==> src/rtl/seg_scan_driver_if.sv <==
// -----------------------------------------------------------------------------
// seg_scan_driver_if
//
// Purpose : Groups the datapath-facing and pin-facing signals of the
//           seven-segment scan driver into one bundle.
//
// Signals :
//   digits_in   packed 4-bit digit codes, digit i = bits [4i+3:4i]
//   digit_en    per-digit enable, 0 blanks that digit
//   load        single-cycle strobe capturing digits_in/digit_en
//   seg_out     segments {a,b,c,d,e,f,g}, active-low
//   an_out      digit anodes, active-low
//   frame_done  one-cycle pulse at the end of each full scan
//
// Modports:
//   master  the clock/counter datapath that supplies digits
//   slave   the scan driver itself
// -----------------------------------------------------------------------------
interface seg_scan_driver_if #(
    parameter int NUM_DIGITS = 6
);

    logic [4*NUM_DIGITS-1:0] digits_in;
    logic [NUM_DIGITS-1:0]   digit_en;
    logic                    load;
    logic [6:0]              seg_out;
    logic [NUM_DIGITS-1:0]   an_out;
    logic                    frame_done;

    modport master (
        output digits_in,
        output digit_en,
        output load,
        input  seg_out,
        input  an_out,
        input  frame_done
    );

    modport slave (
        input  digits_in,
        input  digit_en,
        input  load,
        output seg_out,
        output an_out,
        output frame_done
    );

endinterface : seg_scan_driver_if

==> src/rtl/seg_scan_driver.sv <==
// -----------------------------------------------------------------------------
// seg_scan_driver
//
// Purpose : Time-multiplexed seven-segment driver. Captures NUM_DIGITS packed
//           4-bit digit codes into a shadow buffer, promotes them to the frame
//           buffer only at a frame boundary (no tearing mid-scan) and scans one
//           digit per slot onto a shared active-low segment bus with active-low
//           per-digit anode enables.
//
// Parameters:
//   NUM_DIGITS  number of digits scanned (1..16)
//   CLK_DIV     clk cycles per digit slot (>= 2)
//   HEX_MODE    0: codes 10..15 blank, 1: codes 10..15 render A,b,C,d,E,F
//
// Ports:
//   clk    system clock
//   reset  synchronous, active-high reset
//   bus    seg_scan_driver_if.slave (digits_in, digit_en, load in;
//          seg_out, an_out, frame_done out, all outputs registered)
//
// Build option:
//   SEG_SCAN_LZ_SUPPRESS_EN  when defined, zero digits above the most
//                            significant nonzero enabled digit are blanked
//                            (digit 0 is never blanked by this rule).
// -----------------------------------------------------------------------------
module seg_scan_driver #(
    parameter int NUM_DIGITS = 6,
    parameter int CLK_DIV    = 50000,
    parameter int HEX_MODE   = 0
) (
    input  logic             clk,
    input  logic             reset,
    seg_scan_driver_if.slave bus
);

    // -------------------------------------------------------------------------
    // Local types and constants
    // -------------------------------------------------------------------------
    localparam int PRE_W  = (CLK_DIV > 1)    ? $clog2(CLK_DIV)    : 1;
    localparam int SLOT_W = (NUM_DIGITS > 1) ? $clog2(NUM_DIGITS) : 1;

    localparam logic [PRE_W-1:0]  PRE_LAST  = PRE_W'(CLK_DIV - 1);
    localparam logic [SLOT_W-1:0] SLOT_LAST = SLOT_W'(NUM_DIGITS - 1);

    typedef logic [3:0]                 code_t;
    typedef logic [6:0]                 seg_t;
    typedef code_t [NUM_DIGITS-1:0]     digit_vec_t;
    typedef logic  [NUM_DIGITS-1:0]     mask_t;

    localparam seg_t SEG_BLANK = 7'b1111111;

    // Glyph table, bit order {a,b,c,d,e,f,g}, 0 = segment lit.
    function automatic seg_t glyph(input code_t code);
        seg_t seg;
        case (code)
            4'd0:    seg = 7'b0000001;
            4'd1:    seg = 7'b1001111;
            4'd2:    seg = 7'b0010010;
            4'd3:    seg = 7'b0000110;
            4'd4:    seg = 7'b1001100;
            4'd5:    seg = 7'b0100100;
            4'd6:    seg = 7'b0100000;
            4'd7:    seg = 7'b0001111;
            4'd8:    seg = 7'b0000000;
            4'd9:    seg = 7'b0000100;
            4'd10:   seg = (HEX_MODE != 0) ? 7'b0001000 : SEG_BLANK;
            4'd11:   seg = (HEX_MODE != 0) ? 7'b1100000 : SEG_BLANK;
            4'd12:   seg = (HEX_MODE != 0) ? 7'b0110001 : SEG_BLANK;
            4'd13:   seg = (HEX_MODE != 0) ? 7'b1000010 : SEG_BLANK;
            4'd14:   seg = (HEX_MODE != 0) ? 7'b0110000 : SEG_BLANK;
            4'd15:   seg = (HEX_MODE != 0) ? 7'b0111000 : SEG_BLANK;
            default: seg = SEG_BLANK;
        endcase
        return seg;
    endfunction

    // -------------------------------------------------------------------------
    // State
    // -------------------------------------------------------------------------
    logic [PRE_W-1:0]  prescaler_q,      prescaler_d;
    logic [SLOT_W-1:0] slot_q,           slot_d;
    digit_vec_t        shadow_digits_q,  shadow_digits_d;
    mask_t             shadow_en_q,      shadow_en_d;
    logic              pending_q,        pending_d;
    digit_vec_t        frame_digits_q,   frame_digits_d;
    mask_t             frame_en_q,       frame_en_d;
    seg_t              seg_q,            seg_d;
    mask_t             an_q,             an_d;
    logic              frame_done_q,     frame_done_d;

    // -------------------------------------------------------------------------
    // Input view and scan-position decode
    // -------------------------------------------------------------------------
    digit_vec_t digits_in_w;
    logic       pre_wrap;     // last cycle of the current slot
    logic       frame_end;    // last cycle of the last slot
    mask_t      visible;      // digits that are actually lit this frame
    code_t      cur_code;

    assign digits_in_w = bus.digits_in;
    assign pre_wrap    = (prescaler_q == PRE_LAST);
    assign frame_end   = pre_wrap && (slot_q == SLOT_LAST);
    assign cur_code    = frame_digits_q[slot_q];

`ifdef SEG_SCAN_LZ_SUPPRESS_EN
    // Leading-zero suppression, evaluated on the frame buffer so it changes
    // only at frame boundaries together with the displayed data.
    mask_t lz_mask;

    always_comb begin
        logic seen_nonzero;
        seen_nonzero = 1'b0;
        lz_mask      = '0;
        // Walk from the most significant digit down; digit 0 is excluded so
        // an all-zero value still shows a single 0.
        for (int i = NUM_DIGITS - 1; i >= 1; i--) begin
            if (frame_en_q[i] && (frame_digits_q[i] != 4'd0)) begin
                seen_nonzero = 1'b1;
            end
            lz_mask[i] = !seen_nonzero && (frame_digits_q[i] == 4'd0);
        end
    end

    assign visible = frame_en_q & ~lz_mask;
`else
    assign visible = frame_en_q;
`endif

    // -------------------------------------------------------------------------
    // Next-state logic
    // -------------------------------------------------------------------------
    always_comb begin
        // NOTE: every variable gets a default before any branch, so no path
        // leaves a value unassigned and no latch is inferred.
        prescaler_d     = prescaler_q + 1'b1;
        slot_d          = slot_q;
        shadow_digits_d = shadow_digits_q;
        shadow_en_d     = shadow_en_q;
        pending_d       = pending_q;
        frame_digits_d  = frame_digits_q;
        frame_en_d      = frame_en_q;
        seg_d           = SEG_BLANK;
        an_d            = '1;
        frame_done_d    = frame_end;

        // Slot timing.
        if (pre_wrap) begin
            prescaler_d = '0;
            slot_d      = (slot_q == SLOT_LAST) ? '0 : slot_q + 1'b1;
        end

        // Frame promotion uses the shadow contents held before any load in
        // this same cycle; that load then waits for the next boundary.
        if (frame_end && pending_q) begin
            frame_digits_d = shadow_digits_q;
            frame_en_d     = shadow_en_q;
            pending_d      = 1'b0;
        end

        if (bus.load) begin
            shadow_digits_d = digits_in_w;
            shadow_en_d     = bus.digit_en;
            pending_d       = 1'b1;
        end

        // Output drive. The last cycle of every slot is left dark so the
        // anode change never overlaps segment data of the neighbouring digit.
        if (!pre_wrap && visible[slot_q]) begin
            an_d[slot_q] = 1'b0;
            seg_d        = glyph(cur_code);
        end
    end

    // -------------------------------------------------------------------------
    // State registers
    // -------------------------------------------------------------------------
    always_ff @(posedge clk) begin
        // NOTE: non-blocking assignments only, so every register samples the
        // pre-edge value of every other register regardless of statement order.
        if (reset) begin
            prescaler_q     <= '0;
            slot_q          <= '0;
            shadow_digits_q <= '0;
            shadow_en_q     <= '0;
            pending_q       <= 1'b0;
            frame_digits_q  <= '0;
            frame_en_q      <= '0;
            seg_q           <= SEG_BLANK;
            an_q            <= '1;
            frame_done_q    <= 1'b0;
        end else begin
            prescaler_q     <= prescaler_d;
            slot_q          <= slot_d;
            shadow_digits_q <= shadow_digits_d;
            shadow_en_q     <= shadow_en_d;
            pending_q       <= pending_d;
            frame_digits_q  <= frame_digits_d;
            frame_en_q      <= frame_en_d;
            seg_q           <= seg_d;
            an_q            <= an_d;
            frame_done_q    <= frame_done_d;
        end
    end

    // -------------------------------------------------------------------------
    // Outputs
    // -------------------------------------------------------------------------
    assign bus.seg_out    = seg_q;
    assign bus.an_out     = an_q;
    assign bus.frame_done = frame_done_q;

endmodule : seg_scan_driver
==> src/flat_wrapper.sv <==
// flat-port wrapper written by rule: the top's interface ports become plain ports
module seg_scan_driver_flat 
#(
    parameter int NUM_DIGITS = 6,
    parameter int CLK_DIV    = 50000,
    parameter int HEX_MODE   = 0
)
  (clk, reset, bus_digits_in, bus_digit_en, bus_load, bus_seg_out, bus_an_out, bus_frame_done);
  seg_scan_driver_if #(.NUM_DIGITS(NUM_DIGITS)) bus_i ();
  input  logic clk;
  input  logic reset;
  input wire logic [$bits(bus_i.digits_in)-1:0] bus_digits_in;
  input wire logic [$bits(bus_i.digit_en)-1:0] bus_digit_en;
  input wire logic [$bits(bus_i.load)-1:0] bus_load;
  output wire logic [$bits(bus_i.seg_out)-1:0] bus_seg_out;
  output wire logic [$bits(bus_i.an_out)-1:0] bus_an_out;
  output wire logic [$bits(bus_i.frame_done)-1:0] bus_frame_done;
  assign bus_i.digits_in = bus_digits_in;
  assign bus_i.digit_en = bus_digit_en;
  assign bus_i.load = bus_load;
  assign bus_seg_out = bus_i.seg_out;
  assign bus_an_out = bus_i.an_out;
  assign bus_frame_done = bus_i.frame_done;
  seg_scan_driver #(.NUM_DIGITS(NUM_DIGITS), .CLK_DIV(CLK_DIV), .HEX_MODE(HEX_MODE)) u_core (.clk(clk), .reset(reset), .bus(bus_i));
endmodule
==> config.mk <==
export PLATFORM = ihp-sg13g2
export DESIGN_NAME = seg_scan_driver_flat
export DESIGN_NICKNAME = d
export VERILOG_FILES = /design/src/rtl/seg_scan_driver_if.sv /design/src/rtl/seg_scan_driver.sv /design/src/flat_wrapper.sv
export SDC_FILE = /design/constraint.sdc
export NUM_CORES = 1
export LEC_CHECK = 0
export BUFFER_PORTS_ARGS = -buffer_cell sg13g2_buf_2
export CAP_MARGIN = 20
export CORE_MARGIN = 30
export CORE_UTILIZATION = 50
export CTS_CLUSTER_SIZE = 7
export DETAILED_ROUTE_END_ITERATION = 8
export HOLD_SLACK_MARGIN = 0.05
export PLACE_DENSITY_LB_ADDON = 0.15
export SLEW_MARGIN = 10
export SYNTH_ARGS = -nofsm -noshare
export SYNTH_HDL_FRONTEND = slang
export SYNTH_SLANG_ARGS = --single-unit
export TNS_END_PERCENT = 50
==> constraint.sdc <==
create_clock -name clk -period 1.8 [get_ports clk]
set_input_delay 0.27 -clock clk [delete_from_list [all_inputs] [get_ports clk]]
set_output_delay 0.27 -clock clk [all_outputs]
set_load 0.02 [all_outputs]
==> ihp-sg13g2_excerpts/config.mk <==
# Some lines of ihp-sg13g2/config.mk
# A value set with ?= is a default, which the design's own settings replace.
export DONT_USE_CELLS += \
sg13g2_lgcp_1 \
sg13g2_sighold \
sg13g2_slgcp_1 \
sg13g2_dfrbp_2
export IO_PLACER_V ?= Metal2
export IO_PLACER_H ?= Metal3
export MIN_ROUTING_LAYER    ?= Metal2
export MAX_ROUTING_LAYER    ?= Metal5
==> ihp-sg13g2_excerpts/tech.lef <==
# Some lines of ihp-sg13g2/lef/sg13g2_tech.lef
LAYER Metal1
  TYPE ROUTING ;
  DIRECTION HORIZONTAL ;
  PITCH 0.42 ;
  WIDTH 0.16 ;
END Metal1
LAYER Metal2
  TYPE ROUTING ;
  DIRECTION VERTICAL ;
  PITCH 0.48 ;
  WIDTH 0.20 ;
END Metal2
LAYER Metal3
  TYPE ROUTING ;
  DIRECTION HORIZONTAL ;
  PITCH 0.42 ;
  WIDTH 0.20 ;
END Metal3
LAYER Metal4
  TYPE ROUTING ;
  DIRECTION VERTICAL ;
  PITCH 0.48 ;
  WIDTH 0.20 ;
END Metal4
LAYER Metal5
  TYPE ROUTING ;
  DIRECTION HORIZONTAL ;
  PITCH 0.42 ;
  WIDTH 0.20 ;
END Metal5
# Some lines of ihp-sg13g2/lef/sg13g2_stdcell.lef
SITE CoreSite
  CLASS CORE ;
  SIZE 0.48 BY 3.78 ;
END CoreSite
==> ihp-sg13g2_excerpts/setRC.tcl <==
# Some lines of ihp-sg13g2/setRC.tcl
# kohm/um and pF/um, for estimates until the routed wires are extracted.
set_layer_rc -layer Metal2 -resistance 2.53519E-03 -capacitance 1.69121E-04
set_layer_rc -layer Metal3 -resistance 1.54329E-03 -capacitance 1.82832E-04
set_layer_rc -layer Metal4 -resistance 6.31424E-04 -capacitance 1.66454E-04
set_layer_rc -layer Metal5 -resistance 6.84051E-04 -capacitance 8.57431E-05
set_wire_rc -signal -resistance 2.07259E-03 -capacitance 1.73072E-04
set_wire_rc -clock -resistance 2.48603E-03 -capacitance 1.44812E-04
==> ihp-sg13g2_excerpts/cells.lib <==
/* Excerpt of the cell library that the flow read, with its values unchanged. Cells: for some kinds
   of gate, the type with the most total area after synthesis of the first run. Some cells of the
   worst setup path after layout of the first run are included. Delay tables are given for some arcs
   of that path, cut to the rows and columns near its slews and loads. The other tables are samples,
   cut to their first index points. Other cells, attributes and tables are omitted. */
/* ihp-sg13g2/lib/sg13g2_stdcell_typ_1p20V_25C.lib */
library (sg13g2_stdcell_typ_1p20V_25C) {
  delay_model : table_lookup;
  capacitive_load_unit (1,pf);
  leakage_power_unit : "1pW";
  time_unit : "1ns";
  voltage_unit : "1V";
  nom_temperature : 25;
  nom_voltage : 1.2;
  operating_conditions (sg13g2_stdcell_typ_1p20V_25C) {
    process : 1;
    temperature : 25;
    voltage : 1.2;
  }
  power_lut_template (POWER_7x7ds1) {
    variable_1 : input_transition_time;
    variable_2 : total_output_net_capacitance;
  }
  lu_table_template (TIMING_DELAY_7x7ds1) {
    variable_1 : input_net_transition;
    variable_2 : total_output_net_capacitance;
  }
  power_lut_template (passive_POWER_7x1ds1) {
    variable_1 : input_transition_time;
  }
  cell (sg13g2_a21oi_2) {
    area : 14.5152;
    cell_leakage_power : 228.946;
    pin (Y) {
      direction : "output";
      function : "!((A1*A2)+B1)";
      max_capacitance : 0.6;
      timing () {
        related_pin : "A2";
        timing_sense : negative_unate;
        timing_type : combinational;
        cell_rise (TIMING_DELAY_7x7ds1) {
          index_1 ("0.0186, 0.0966");
          index_2 ("0.001, 0.0468, 0.078");
          values ( \
            "0.0509954, 0.185723, 0.276053", \
            "0.0785486, 0.218856, 0.309313" \
          );
        }
      }
    }
    pin (A1) {
      direction : "input";
      capacitance : 0.00581304;
    }
    pin (A2) {
      direction : "input";
      capacitance : 0.00608028;
    }
    pin (B1) {
      direction : "input";
      capacitance : 0.00564011;
    }
  }
  cell (sg13g2_and4_1) {
    area : 14.5152;
    pin (X) {
      direction : "output";
      function : "(A*B*C*D)";
      max_capacitance : 0.3;
      timing () {
        related_pin : "C";
        timing_sense : positive_unate;
        timing_type : combinational;
        cell_rise (TIMING_DELAY_7x7ds1) {
          index_1 ("0.0186, 0.0966");
          index_2 ("0.039, 0.0648");
          values ( \
            "0.264012, 0.336482", \
            "0.292928, 0.36531" \
          );
        }
      }
    }
    pin (A) {
      direction : "input";
      capacitance : 0.00236977;
    }
    pin (B) {
      direction : "input";
      capacitance : 0.00249579;
    }
    pin (C) {
      direction : "input";
      capacitance : 0.00249119;
    }
    pin (D) {
      direction : "input";
      capacitance : 0.00249915;
    }
  }
  cell (sg13g2_buf_2) {
    area : 9.072;
    pin (X) {
      direction : "output";
      function : "A";
      max_capacitance : 0.6;
      timing () {
        related_pin : "A";
        timing_sense : positive_unate;
        timing_type : combinational;
        cell_rise (TIMING_DELAY_7x7ds1) {
          index_1 ("0.174, 0.3294, 0.6408");
          index_2 ("0.0468, 0.078, 0.1296");
          values ( \
            "0.190429, 0.234213, 0.306203", \
            "0.229717, 0.272788, 0.344359", \
            "0.287749, 0.330368, 0.401223" \
          );
        }
      }
    }
    pin (A) {
      direction : "input";
      capacitance : 0.00261926;
    }
  }
  cell (sg13g2_dfrbpq_1) {
    area : 48.9888;
    cell_leakage_power : 510.516;
    pin (Q) {
      direction : "output";
      function : "IQ";
      max_capacitance : 0.3;
      timing () {
        related_pin : "CLK";
        timing_sense : non_unate;
        timing_type : rising_edge;
        cell_rise (TIMING_DELAY_7x7ds1) {
          index_1 ("0.0186, 0.0966, 0.174");
          index_2 ("0.001, 0.0234");
          values ( \
            "0.156312, 0.221556", \
            "0.193883, 0.259702", \
            "0.219552, 0.28525" \
          );
        }
      }
    }
    pin (CLK) {
      direction : "input";
      capacitance : 0.00276968;
      internal_power () {
        rise_power (passive_POWER_7x1ds1) {
          index_1 ("0.0186, 0.0966, 0.174");
          values ( \
            "0.0110468, 0.0106605, 0.0106869" \
          );
        }
      }
    }
    pin (D) {
      direction : "input";
      capacitance : 0.00141962;
    }
    pin (RESET_B) {
      direction : "input";
      capacitance : 0.00508666;
    }
    ff (IQ,IQN) {
      clear : "RESET_B'";
      clocked_on : "CLK";
      next_state : "D";
    }
  }
  cell (sg13g2_nand2_1) {
    area : 7.2576;
    cell_leakage_power : 81.2456;
    pin (Y) {
      direction : "output";
      function : "!(A*B)";
      max_capacitance : 0.3;
      internal_power () {
        related_pin : "B";
        rise_power (POWER_7x7ds1) {
          index_1 ("0.0186, 0.0966");
          index_2 ("0.001, 0.0234, 0.039");
          values ( \
            "0.00191815, 0.00206323, 0.00203896", \
            "0.00176814, 0.00192937, 0.00193448" \
          );
        }
      }
    }
    pin (A) {
      direction : "input";
      capacitance : 0.00288593;
    }
    pin (B) {
      direction : "input";
      capacitance : 0.00297812;
    }
  }
  cell (sg13g2_nand2_2) {
    area : 10.8864;
    pin (Y) {
      direction : "output";
      function : "!(A*B)";
      max_capacitance : 0.6;
      timing () {
        related_pin : "B";
        timing_sense : negative_unate;
        timing_type : combinational;
        cell_fall (TIMING_DELAY_7x7ds1) {
          index_1 ("0.0186, 0.0966, 0.174");
          index_2 ("0.001, 0.0468, 0.078");
          values ( \
            "0.0335398, 0.133185, 0.199677", \
            "0.0573555, 0.170153, 0.237361", \
            "0.0707263, 0.201703, 0.271956" \
          );
        }
      }
    }
    pin (A) {
      direction : "input";
      capacitance : 0.00559162;
    }
    pin (B) {
      direction : "input";
      capacitance : 0.00571313;
    }
  }
  cell (sg13g2_nand4_1) {
    area : 10.8864;
    pin (Y) {
      direction : "output";
      function : "!(A*B*C*D)";
      max_capacitance : 0.3;
      timing () {
        related_pin : "A";
        timing_sense : negative_unate;
        timing_type : combinational;
        cell_fall (TIMING_DELAY_7x7ds1) {
          index_1 ("0.0966, 0.174, 0.3294");
          index_2 ("0.001, 0.0234");
          values ( \
            "0.0832838, 0.269501", \
            "0.101703, 0.302745", \
            "0.128065, 0.362824" \
          );
        }
      }
    }
    pin (A) {
      direction : "input";
      capacitance : 0.00287103;
    }
    pin (B) {
      direction : "input";
      capacitance : 0.00301034;
    }
    pin (C) {
      direction : "input";
      capacitance : 0.00302907;
    }
    pin (D) {
      direction : "input";
      capacitance : 0.00299934;
    }
  }
  cell (sg13g2_nor4_2) {
    area : 21.7728;
    pin (Y) {
      direction : "output";
      function : "!(A+B+C+D)";
      max_capacitance : 0.6;
      timing () {
        related_pin : "D";
        timing_sense : negative_unate;
        timing_type : combinational;
        cell_rise (TIMING_DELAY_7x7ds1) {
          index_1 ("0.0966, 0.174");
          index_2 ("0.001, 0.0468");
          values ( \
            "0.0865372, 0.365531", \
            "0.10441, 0.392836" \
          );
        }
      }
    }
    pin (A) {
      direction : "input";
      capacitance : 0.00575888;
    }
    pin (B) {
      direction : "input";
      capacitance : 0.00571716;
    }
    pin (C) {
      direction : "input";
      capacitance : 0.00567206;
    }
    pin (D) {
      direction : "input";
      capacitance : 0.00553397;
    }
  }
}
# Yosys cells after proc, flatten, opt, wreduce, memory -nomap -nowiden
# Memories as Yosys holds them, arrays and structs flattened. A register that Yosys moved wholly into a read port is not among the register bits.
# Cells that the tools add are included.
# classes
addsub	2
multipliers	0
div_mod_pow	0
n_lt_le_gt_ge	2
n_eq_ne	2
shift	0
muxes	9
bitwise_logic	2
reduce_logical	8
# ops
operator	n
$add A16 B1 Y16 const B	1
$eq A16 B16 Y1 const B	1
$bmux W4 S3	1
$not A6 Y6	1
$logic_and A1 B1 Y1	4
$lt A3 B4 Y1 const B	1
$mux W1	4
$mux W4	1
$reduce_or A2 Y1	2
$add A3 B1 Y3 const B	1
$bmux W1 S3	1
$demux W1 S3	1
$eq A3 B3 Y1 const B	1
$ge A3 B1 Y1 const B	1
$mux W3	1
$reduce_bool A2 Y1	1
$logic_not A1 Y1	1
$not A1 Y1	1
# totals
register_bits	87
latch_bits	0
mem_bits_rw	0
romBits	112
memories	1
# mem_list
name	depth	word_bits	rd	rd_ports_with_merged_regs	write_ports	line_no	source
(no name shown)	16	7	1	1	0	seg_scan_driver.sv:55	case (code)

# Longest topological paths before layout
# Gate-level depths: netlist of the first run.
# logic_depth
word_depth	5
mapped_depth	8
mapped_depth_nobuf	6

# Least setup slack after synthesis of the first run
# No wires, ideal clock.
# synth_path
kind	flip-flop to flip-flop
startpoint	register u_core.prescaler_q[0]
endpoint	register u_core.frame_digits_q[11] (netlist bit)
setup_ns	0.128
t_arrival_ns	1.138
t_required_ns	1.672
slack_ns	0.534
stages_incl_launch_ff	9
n_path_buf	2
synth_period_minus_slack_ns	1.266
cell_sequence	dfrbpq_1 > nand4_1 > nor4_2 > and2_2 > and4_1 > buf_8 > buf_16 > nand2_2 > a21oi_2
# synth_via
elab_chain_cells	3
# synth_rtl
element	line_no	source
start: declaration	seg_scan_driver.sv:80	logic [PRE_W-1:0] prescaler_q, prescaler_d;
start signal: assignment	seg_scan_driver.sv:192	prescaler_q <= prescaler_d;
$eq A16 B16 Y1	seg_scan_driver.sv:101	assign pre_wrap = (prescaler_q == PRE_LAST);
$logic_and A1 B1 Y1	seg_scan_driver.sv:102	assign frame_end = pre_wrap && (slot_q == SLOT_LAST);
$logic_and A1 B1 Y1	seg_scan_driver.sv:154	if (frame_end && pending_q) begin
end signal: assignment	seg_scan_driver.sv:197	frame_digits_q <= frame_digits_d;
end: declaration	seg_scan_driver.sv:85	digit_vec_t frame_digits_q, frame_digits_d;
# No other way between the ends.
# A chain may end at the register's enable or synchronous reset.

# Worst setup path after layout of the first run
# layout_path
startpoint	register u_core.prescaler_q[0]
endpoint	register u_core.frame_digits_q[15] (netlist bit)
# The elaborated chain is that of the path after synthesis.

# Use of the excerpt's cells after synthesis of the first run
# synth_cell_usage
lib_cell	n	total_area_um2
dfrbpq_1	94	4604.9
nand2_1	82	595.1
a21oi_2	30	435.5
nand2_2	30	326.6
nand4_1	5	54.4
nor4_2	2	43.5
buf_2	4	36.3
and4_1	1	14.5
types not in the excerpt (28)	206	2295.1
total	454	8406.0

# Slew, load and delay along the final worst setup path of the first run
# With extracted wires. A load is pins plus wire; the timer also models wire resistance, so a delay can differ from the table's value at that load.
# layout_path_start
kind	flip-flop to flip-flop
launch_clk_at_ns	0.3345
# layout_path_arcs
lib_cell	arc	edge_in_out	input_wire_delay_ns	in_slew_ns	fanout	load_pF	arc_delay_ns	t_out_ns
dfrbpq_1	CLK to Q	rise to rise	0.0000	0.0349	5	0.0226	0.2269	0.5614
nand4_1	A to Y	rise to fall	0.0002	0.0984	2	0.0114	0.1701	0.7318
nor4_2	D to Y	fall to rise	0.0001	0.1605	2	0.0092	0.1528	0.8846
and2_2	B to X	rise to rise	0.0001	0.1500	3	0.0155	0.1621	1.0469
and4_1	C to X	rise to rise	0.0002	0.0520	8	0.0503	0.3073	1.3544
buf_2	A to X	rise to rise	0.0006	0.2169	8	0.0576	0.2158	1.5708
nand2_2	B to Y	rise to fall	0.0009	0.1250	1	0.0080	0.0805	1.6522
a21oi_2	A2 to Y	fall to rise	0.0001	0.0459	1	0.0035	0.0682	1.7204
# layout_capture
t_arrival_ns	1.7204
t_required_ns	2.0096
slack_ns	0.2892

==> results of run 1 <==
## where the power goes
part / switching, mW / internal (mW)
logic: 0.0717 / 0.0500
registers: 0.0202 / 2.83
clock network: 0.500 / 0.673
total: 0.592 / 3.55
## critical path: stages, from the launching register on
cell,delay [ps]
dfrbpq_1,230
nand4_1,170
nor4_2,150
and2_2,160
and4_1,310
buf_2,220
nand2_2,80
a21oi_2,70
## layout make-up
| class | count | area, um2 | area share [%] |
|---|---|---|---|
| Clock buffer | 17 | 392 | 4.01 |
| Clock inverter | 2 | 10.9 | 0.111 |
| Inverter | 2 | 10.9 | 0.111 |
| Multi-Input combinational cell | 326 | 3310 | 33.9 |
| Sequential cell | 94 | 4600 | 47.1 |
| Tie cell | 94 | 682 | 6.98 |
| Timing Repair Buffer | 86 | 751 | 7.69 |
## worst max-delay path by stage
stage	slack [ps]	from	depth (start not counted)	endpoint
2_1_floorplan	530	u_core.prescaler_q[0]	8	u_core.frame_digits_q[11]
5_1_grt	150	u_core.prescaler_q[0]	8	u_core.frame_digits_q[8]
3_5_place_dp	280	u_core.prescaler_q[0]	7	u_core.frame_digits_q[15]
6_report	290	u_core.prescaler_q[0]	7	u_core.frame_digits_q[15]
4_1_cts	270	u_core.prescaler_q[0]	7	u_core.frame_digits_q[0]
3_3_place_gp	330	u_core.prescaler_q[0]	8	u_core.frame_digits_q[8]
## placed cells by master, fill, tap and decap left out, types with 2 or more instances in the layout
| cell | n |
|---|---|
| a21o_1 | 5 |
| a21oi_1 | 39 |
| a21oi_2 | 30 |
| a221oi_1 | 2 |
| a22oi_1 | 2 |
| and3_1 | 2 |
| buf_1 | 33 |
| buf_2 | 49 |
| buf_4 | 4 |
| buf_8 | 17 |
| dfrbpq_1 | 94 |
| inv_1 | 4 |
| mux2_1 | 14 |
| nand2_1 | 82 |
| nand2_2 | 30 |
| nand2b_1 | 37 |
| nand3_1 | 5 |
| nand4_1 | 5 |
| nor2_1 | 27 |
| nor2b_1 | 7 |
| nor3_1 | 2 |
| nor4_2 | 2 |
| o21ai_1 | 5 |
| or2_1 | 6 |
| tiehi | 94 |
| xnor2_1 | 8 |
| xor2_1 | 9 |
## per-stage QoR
stage               util, %  worst slack (ps)  hold WS, ps
global route           58.9               153         80.5
finish                 58.9               289          106
global placement       56.4               327          287
floorplan                 -               534          276
detailed placement     56.4               279          286
CTS                    58.9               268         93.5
## sequential cells by signal, summed over array words and instances, names as in the netlist
name / count
u_core.prescaler_q: 16
u_core.frame_en_q: 6
u_core.bus.seg_out: 7
u_core.slot_q: 3
u_core.shadow_digits_q: 24
u_core.pending_q: 1
u_core.frame_digits_q: 24
u_core.bus.frame_done: 1
u_core.shadow_en_q: 6
u_core.bus.an_out: 6
## cell families (layout without fill, tap and decap cells)
family / Yosys count / count (layout)
DFF: 94 / 94
and+or+nand+nor: 211 / 211
AOI/OAI and AO/OA: 83 / 83
other: 1 / 94
xor gates and xnor gates: 17 / 17
buffers and inverters: 33 / 107
muxes: 15 / 15
## routing by layer
layer / track usage, % / share of wire (%) / vias to the layer above / wire length [um]
Metal2: 12.2 / 54 / 1351 / 7020
Metal1: - / - / 1801 / -
Metal4: 0.111 / 1.5 / 0 / 189
Metal3: 8.21 / 44 / 24 / 5720
Metal5: 0 / 0 / - / 0
==> impl_results.md, run 1 <==
- R2R Path End: u_core.frame_digits_q[15]
- Outcome: finished, violations left
- CTS Buf Count: 17
- PwrDens: 424 nW/um2
- Core Rows: 34
- Req. time, crit path: ~2000 ps
- Clock root buffer: buf_4
- Clock-pin slew on the worst setup and hold paths: about 40 ps
- Ports: 47
- P_leak: 465 nW
- FF+latch count, synth: 94
- Area after DPL: about 9400 um2
- Largest net degree at the start of global routing: 17
- Length in cells of the worst reg-to-reg path: 7
- Fin Clk Skew: 3.27 ps
- Overflow after GRT: 0
- WP data arrival: 1720 ps
- Most frequent cells after synthesis: dfrbpq_1 (94), nand2_1 (82), a21oi_1 (39), nand2b_1 (37)
- Final min period: about 1500 ps
- Largest family of logic cells by synthesized area: simple AND/OR/NAND/NOR gates
- Final instance area: just under 10000 um2
- Dpl cells: about 600
- H-tree levels: 4
- CTS tree: built
- Wirelength per Cell: approximately 21 um
- Aggregate global-route resource usage: under 10%
- First-pass DRT Iterations: 4
- Hold_sp: bus_digits_in[16]
- Post-route ant nets: 0
- Yosys top cell area share: between 50 and 60%
- Initial antenna violation count: 0
- Worst hold stages: 3
- Tap cells: 0
- RSZ-0062 raised after global routing: no
- Yosys warning count: 1
- Critical path type: reg -> reg
- Max Cap Violations: 0
- Starting Density: 50.7%
- Overall power: a little over 4 mW
- Clock buffer depth: 2
- Post-synthesis mux area share: approximately 3.5%
- Hold buffer count at cts: 0
- Sequential element share of the synthesized area: between 50% and 60%
- Compound-cell area share of the yosys netlist: a little under an eighth
- Max FO, Critical Path: 8
- Final setup violation count: 0
- Dominant cell type by area after synthesis: dfrbpq_1
- Setup Fix Bufs, Post-CTS: 0
- Final Cycle Share: 83.9%
- Chip height: 190 um
- Worst-margin pin slew: around 280 ps
- Die X: 190 um
- Synthesized area: roughly 8400 um2
- Number of fill cells in the layout: between 900 and 1000
- Die Footprint: 36000 um2
- Core Region: approximately 17000 um2
- Failing checks: max-fanout violations
- Max-slew violations: 0
- Share of layout cells above drive strength 1: a little over a fifth
- DRT Wirelength: 12.9 mm
- Sinks on Clock Net: 94
- Xor and xnor area share after synthesis: around 3%
- Simple-Gate Fraction of Synth Area: a little over a fifth
- Final Non-Filler Cells: between 600 and 700
- First-pass GRT wire length: about 21 mm
- Post-CTS sizing: 0
- Fmax: roughly 660 MHz
- Setup crit end kind: flip-flop
- Synth-to-Final Area Change: 16.2%
- Vias/cell: between 5 and 6
- Peak supply drop: 0.00481 V
- Slew margin rel.: between 80% and 90%
- Top cells by area, synth: dfrbpq_1 (55%), nand2_1 (7.1%), a21oi_2 (5.2%)
- Synth cell types: 36
- Max-fanout violation count: 1
- DRC errors left: 0
- Starting DRT DRC Count: just under 80
- Worst min-delay path category: in -> reg
- Worst skew pair latency: roughly 340 ps
- FF-to-FF Start: u_core.prescaler_q[0]
- Mapped Avg Cell Area: 18.5 um2
- Setup TNS: 0 ps
- Cell with the most instances after synthesis: dfrbpq_1
- Final hold violation count: 0
- Port-buffer cells: 46
- Reg-to-reg slack, setup: approximately 290 ps
- Vias in the first global route: approximately 3400
- DR vias: around 3200
- Diodes inserted: 0
- Syn Inst Count: approximately 450
- Min-Delay Endpoint: u_core.shadow_digits_q[16]
- Fin nets: approximately 650
- Routability cong.: around 0.49
- Startpoint types: flip-flop
- Dominant synthesized flop cell: dfrbpq_1
- DP Wirelength: about 10 mm
Note: power is estimated with default switching activity, not from simulation.
==> run 2: changes to the inputs <==
Clock period 1.8 ns to 1.4 ns, I/O delays scaled along.
==> impl_results.md, run 2 (synthesis results as in run 1) <==
- Routability cong.: 0.493 (about the same)
- Final hold violation count: 0 (unchanged)
- CTS tree: built (unchanged)
- Max-slew violations: 0 (unchanged)
- Die X: 190 um (unchanged)
- Clock-pin slew on the worst setup and hold paths: 30 ps (was 40 ps)
- WP data arrival: 1520 ps (was 1720 ps)
- CTS Buf Count: 17 (unchanged)
- Dpl cells: 610 (was 602)
- Sinks on Clock Net: 94 (unchanged)
- Ports: 47 (unchanged)
- DRT Wirelength: 13.6 mm (was 12.9 mm)
- Max FO, Critical Path: 8 (unchanged)
- Critical path type: reg -> reg (unchanged)
- Fmax: 764 MHz (was 662 MHz)
- Worst hold stages: 3 (unchanged)
- Commonest non-fill, non-tap cell in the layout: tiehi
- DR vias: 3411 (was 3176)
- Diodes inserted: 0 (unchanged)
- Failing checks: max-fanout violations (unchanged)
- First-pass DRT Iterations: 4 (unchanged)
- Port-buffer cells: 46 (unchanged)
- Clock buffer depth: 2 (unchanged)
- Overflow after GRT: 0 (unchanged)
- Starting DRT DRC Count: 160 (was 78)
- Req. time, crit path: 1610 ps (was 2010 ps)
- Chip height: 190 um (unchanged)
- Die Footprint: 36000 um2 (unchanged)
- Synth-to-Final Area Change: 24.0% (was 16.2%)
- DRC errors left: 0 (unchanged)
- Final setup violation count: 0 (unchanged)
- Reg-to-reg slack, setup: 90 ps (was 290 ps)
- Largest regs: u_core.frame_digits_q: 24 flops, u_core.shadow_digits_q: 24 flops, u_core.prescaler_q: 16 flops (unchanged)
- H-tree levels: 4 (unchanged)
- Core Rows: 34 (unchanged)
- Max Cap Violations: 0 (unchanged)
- WL Metal3: 5.76 mm (was 5.72 mm)
- First-pass GRT wire length: 22.1 mm (was 20.9 mm)
- Initial antenna violation count: 0 (unchanged)
- Wirelength per Cell: 20.5 um (was 20.8 um)
- Wl on Metal2: 7.74 mm (was 7.02 mm)
- Largest net degree at the start of global routing: 17 (unchanged)
- Fin nets: 696 (was 654)
- DR WL Metal4: 97 um (was 189 um)
- Slew margin rel.: 90.5% (was 88.9%)
- Most frequent cells in the layout: tiehi (94), dfrbpq_1 (91), nand2_1 (81) (was dfrbpq_1 (94), tiehi (94), nand2_1 (82))
- Max-fanout violation count: 1 (unchanged)
- Vias/cell: 5.14 (was 5.11)
- Aggregate global-route resource usage: 5.30% (was 5.02%)
- Final Cycle Share: 93.5% (was 83.9%)
- Clock root buffer: buf_4 (unchanged)
- P_leak: 444 nW (was 465 nW)
- Vias in the first global route: 3606 (was 3373)
- Worst skew pair latency: 340 ps (about the same)
- Tap cells: 0 (unchanged)
- DP Wirelength: 10.4 mm (was 10.3 mm)
- Worst-margin pin slew: 239 ps (was 278 ps)
- Starting Density: 50.7% (unchanged)
- Core Region: 16600 um2 (unchanged)
- Hold WS: 68.3 ps (was 106 ps)
- Outcome: finished, violations left (unchanged)
- Length in cells of the worst reg-to-reg path: 8 (was 7)
- Final min period: 1310 ps (was 1510 ps)
- Setup crit end kind: flip-flop (unchanged)
- PwrDens: 517 nW/um2 (was 424 nW/um2)
- Share of layout cells above drive strength 1: 22.5% (was 21.7%)
- Worst min-delay path category: in -> reg (unchanged)
- Post-route ant nets: 0 (unchanged)
- Peak supply drop: 0.0151 V (was 0.00481 V)
- Fin Clk Skew: 10.8 ps (was 3.27 ps)
- Startpoint types: flip-flop (unchanged)
- Final Non-Filler Cells: 663 (was 621)
==> run 2: path summary, 6_finish.rpt <==
check,start,to
setup / recovery,u_core.prescaler_q[2],u_core.frame_digits_q[5]
hold / removal,bus_digits_in[15],u_core.shadow_digits_q[15]
setup reg to reg,u_core.prescaler_q[2],u_core.frame_digits_q[5]
hold reg to reg,u_core.prescaler_q[0],u_core.prescaler_q[0]
==> run 2: final cells by class <==
class | count | area [um2]
tie | 94 | 682
timing repair buffer | 128 | 1380
clock buffer | 17 | 392
sequential | 94 | 4610
clock inverter | 2 | 10.9
multi-input combinational | 326 | 3340
fill | 850 | 6170
inverter | 2 | 10.9
==> run 2: routing by layer <==
metal,share of wire [%],GRT usage (%)
Metal2,57,13.5
Metal3,42,8.30
Metal4,0.71,0
Metal5,0,0
==> run 2: metrics by stage <==
step	setup slack (ps)	total power, mW	utilization [%]	TNS, ps	instance area [um2]
3_5_place_dp	46.2	3.86	57.0	0	9460
5_1_grt	-12.0	5.55	62.8	-18.3	10400
4_1_cts	20.1	5.42	62.4	0	10400
2_1_floorplan	134	3.80	-	0	9080
6_report	90.8	5.39	62.8	0	10400
3_3_place_gp	87.4	3.85	57.0	0	9460
==> run 2: worst max-delay path, stage by stage (launching register included) <==
cell	delay, ps
dfrbpq_1	210
nand4_1	170
nor4_2	140
and2_2	150
and4_1	180
buf_8	110
buf_1	100
nand2_2	60
a21oi_2	70
==> run 2: timing repair <==
action	in CTS	in global routing
endpoints found under the hold margin	30	0
setup buffers	0	4
gates resized for setup	0	12
endpoints found under the setup margin	0	35
hold buffers	30	0
==> run 2: power breakdown <==
group / total, mW / switching, mW / internal, mW
clock: 1.51 / 0.645 / 0.866
sequential: 3.66 / 0.0254 / 3.64
combinational: 0.212 / 0.102 / 0.110
==> run 3: changes to the inputs <==
Settings changed: CELL_PAD_IN_SITES_DETAIL_PLACEMENT from default to 1, CELL_PAD_IN_SITES_GLOBAL_PLACEMENT from default to 2, CORE_UTILIZATION 50 to 41.
==> impl_results.md, run 3 (synthesis results as in run 1) <==
- Min-Delay Endpoint: u_core.shadow_digits_q[22] (was u_core.shadow_digits_q[15])
- Initial antenna violation count: 0 (unchanged)
- Wirelength per Cell: 22.7 um (was 20.5 um)
- Sequential share of power: 57.9% (was 68.0%)
- Final setup violation count: 0 (unchanged)
- WP data arrival: 1480 ps (was 1520 ps)
- Worst min-delay path category: in -> reg (unchanged)
- Net Sw Frac: 14.5% (was 14.3%)
- Post-route ant nets: 0 (unchanged)
- Final Cycle Share: 93.6% (was 93.5%)
- Hold WS: 88.3 ps (was 68.3 ps)
- Final min period: 1310 ps (about the same)
- Routability cong.: 0.509 (was 0.493)
- Fmax: 763 MHz (was 764 MHz)
- Max Cap Violations: 0 (unchanged)
- Final instance area: 10400 um2 (about the same)
- Setup crit end kind: flip-flop (unchanged)
- DP Wirelength: 11.5 mm (was 10.4 mm)
- Dpl cells: 616 (was 610)
- R2R Path End: u_core.frame_digits_q[7] (was u_core.frame_digits_q[5])
- Largest net degree at the start of global routing: 17 (unchanged)
- Fin Clk Skew: 10.8 ps (about the same)
- Largest regs: u_core.frame_digits_q: 24 flops, u_core.shadow_digits_q: 24 flops, u_core.prescaler_q: 16 flops (unchanged)
- Worst hold stages: 3 (unchanged)
- Final hold violation count: 0 (unchanged)
- Die X: 203 um (was 190 um)
- First-pass DRT Iterations: 4 (unchanged)
- Clock power frac: 39.5% (was 28.1%)
- Clock buffer depth: 2 (unchanged)
- Hold_sp: bus_digits_in[22] (was bus_digits_in[15])
- Worst path top cell family by delay: simple AND/OR/NAND/NOR gates (unchanged)
- Chip height: 203 um (was 190 um)
- H-tree levels: 4 (unchanged)
- Hold buffer count at cts: 0 (was 30)
- Max FO, Critical Path: 8 (unchanged)
- Core Rows: 37 (was 34)
- Final Non-Filler Cells: 640 (was 663)
- Length in cells of the worst reg-to-reg path: 8 (unchanged)
- Setup TNS: 0 ps (unchanged)
- CP Launch Point: u_core.prescaler_q[3] (was u_core.prescaler_q[2])
- Vias/cell: 5.14 (about the same)
- Startpoint types: flip-flop (unchanged)
- Switch Pwr: 0.917 mW (was 0.772 mW)
- CTS Buf Count: 17 (unchanged)
- Req. time, crit path: 1570 ps (was 1610 ps)
- P_leak: 601 nW (was 444 nW)
- Clock root buffer: buf_8 (was buf_4)
- Commonest non-fill, non-tap cell in the layout: tiehi (unchanged)
- Synth-to-Final Area Change: 23.4% (was 24.0%)
- DR vias: 3289 (was 3411)
- Slowest-stage cell, CP: dfrbpq_1 (unchanged)
- Tap cells: 0 (unchanged)
- Core Region: 19900 um2 (was 16600 um2)
- Pint: 5.42 mW (was 4.61 mW)
- Failing checks: max-fanout violations (unchanged)
- Starting Density: 42.2% (was 50.7%)
- Fin nets: 673 (was 696)
- Max-fanout violation count: 1 (unchanged)
- Diodes inserted: 0 (unchanged)
- Max stage delay on crit path: 180 ps (was 210 ps)
- Aggregate global-route resource usage: 4.83% (was 5.30%)
- Die Footprint: 41300 um2 (was 36000 um2)
- Reg-to-reg slack, setup: 90 ps (about the same)
- Overflow after GRT: 0 (unchanged)
- CTS tree: built (unchanged)
- DRC errors left: 0 (unchanged)
- Share of layout cells above drive strength 1: 23.1% (was 22.5%)
- Max-slew violations: 0 (unchanged)
- PwrDens: 611 nW/um2 (was 517 nW/um2)
- Area after DPL: 9530 um2 (was 9460 um2)
- Peak supply drop: 0.00988 V (was 0.0151 V)
- Critical path type: reg -> reg (unchanged)
- Number of fill cells in the layout: 1324 (was 850)
- Sinks on Clock Net: 94 (unchanged)
- Crit-path most repeated cell: buf_8
- Outcome: finished, violations left (unchanged)
- Starting DRT DRC Count: 64 (was 160)
- Vias in the first global route: 3682 (was 3606)
- Worst-margin pin slew: 308 ps (was 239 ps)
- Critical path cell sequence: nand4_1 > nor4_2 > and2_2 > and4_1 > buf_8 > buf_8 > nand2_2 > a21oi_2 (was nand4_1 > nor4_2 > and2_2 > and4_1 > buf_8 > buf_1 > nand2_2 > a21oi_2)
- DRT Wirelength: 14.5 mm (was 13.6 mm)
- Slew margin rel.: 87.7% (was 90.5%)
- Most frequent cells in the layout: tiehi (94), dfrbpq_1 (92), nand2_1 (81) (was tiehi (94), dfrbpq_1 (91), nand2_1 (81))
- Crit path buf inv count: 2 (unchanged)
- Port-buffer cells: 46 (unchanged)
- First-pass GRT wire length: 23.0 mm (was 22.1 mm)
- FF-to-FF Start: u_core.prescaler_q[3] (was u_core.prescaler_q[2])
- Clock-pin slew on the worst setup and hold paths: 30 ps (about the same)
- Worst skew pair latency: 300 ps (was 340 ps)
- Ports: 47 (unchanged)
- Combinational cell fraction of total power: 2.6% (was 3.9%)
## run 3: cell types whose count changed in the layout (fill, tap and decap cells not counted), moves of 4 or more
cell	before	now
buf_1	37	44
buf_2	55	51
buf_16	0	16
buf_8	20	7
dlygate4sd3_1	30	0
## run 3: worst register-to-register path: stages, from the launching register on
cell and delay, ps:
dfrbpq_1 180, nand4_1 170, nor4_2 170, and2_2 160, and4_1 170, buf_8 110, buf_8 90, nand2_2 60
a21oi_2 70
## run 3: layout make-up
cell class                      instances  area [um2]  area share (%)
Sequential cell                        94        4610            44.4
Tie cell                               94         682            6.58
Clock buffer                           17         749            7.23
Clock inverter                          2        10.9           0.105
Multi-Input combinational cell        326        3330            32.1
Timing Repair Buffer                  105         982            9.46
Inverter                                2        10.9           0.105
## run 3: through the flow
| step | setup WS (ps) | util (%) | total power, mW |
|---|---|---|---|
| global placement | 31.9 | 47.8 | 3.86 |
| global route | -31.6 | 52.0 | 6.54 |
| CTS | 13.5 | 51.6 | 6.41 |
| detailed placement | 16.8 | 47.8 | 3.86 |
| floorplan | 134 | - | 3.80 |
| finish | 89.6 | 52.0 | 6.34 |
## run 3: metal layers
metal	part of all wire [%]	vias to the layer above	GRT usage, %	routed length (um)
Metal1	-	1856	-	-
Metal2	56	1419	12.0	8120
Metal3	43	12	7.70	6280
Metal4	0.58	2	0.105	84
Metal5	0.19	-	0	28
## run 3: power groups by stage
stage | clock [mW] | sequential, mW | combinational (mW)
3_5_place_dp | 0 | 3.70 | 0.162
4_1_cts | 2.58 | 3.67 | 0.162
6_report | 2.51 | 3.67 | 0.164
2_1_floorplan | 0 | 3.69 | 0.109
3_3_place_gp | 0 | 3.70 | 0.158
5_1_grt | 2.68 | 3.67 | 0.188
## run 3: worst max-delay path by stage
stage / end / slack (ps) / cells past startpoint
floorplan: u_core.frame_digits_q[11] / 130 / 8
global placement: u_core.bus.seg_out[6] / 30 / 7
detailed placement: u_core.bus.seg_out[3] / 20 / 7
CTS: u_core.bus.seg_out[3] / 10 / 7
global route: u_core.frame_digits_q[21] / -30 / 8
finish: u_core.frame_digits_q[7] / 90 / 8
## run 3: what timing repair did
item | 4_1_cts | 5_1_grt
setup buffers | 0 | 5
setup endpoints to repair | 0 | 41
resized for setup | 0 | 12
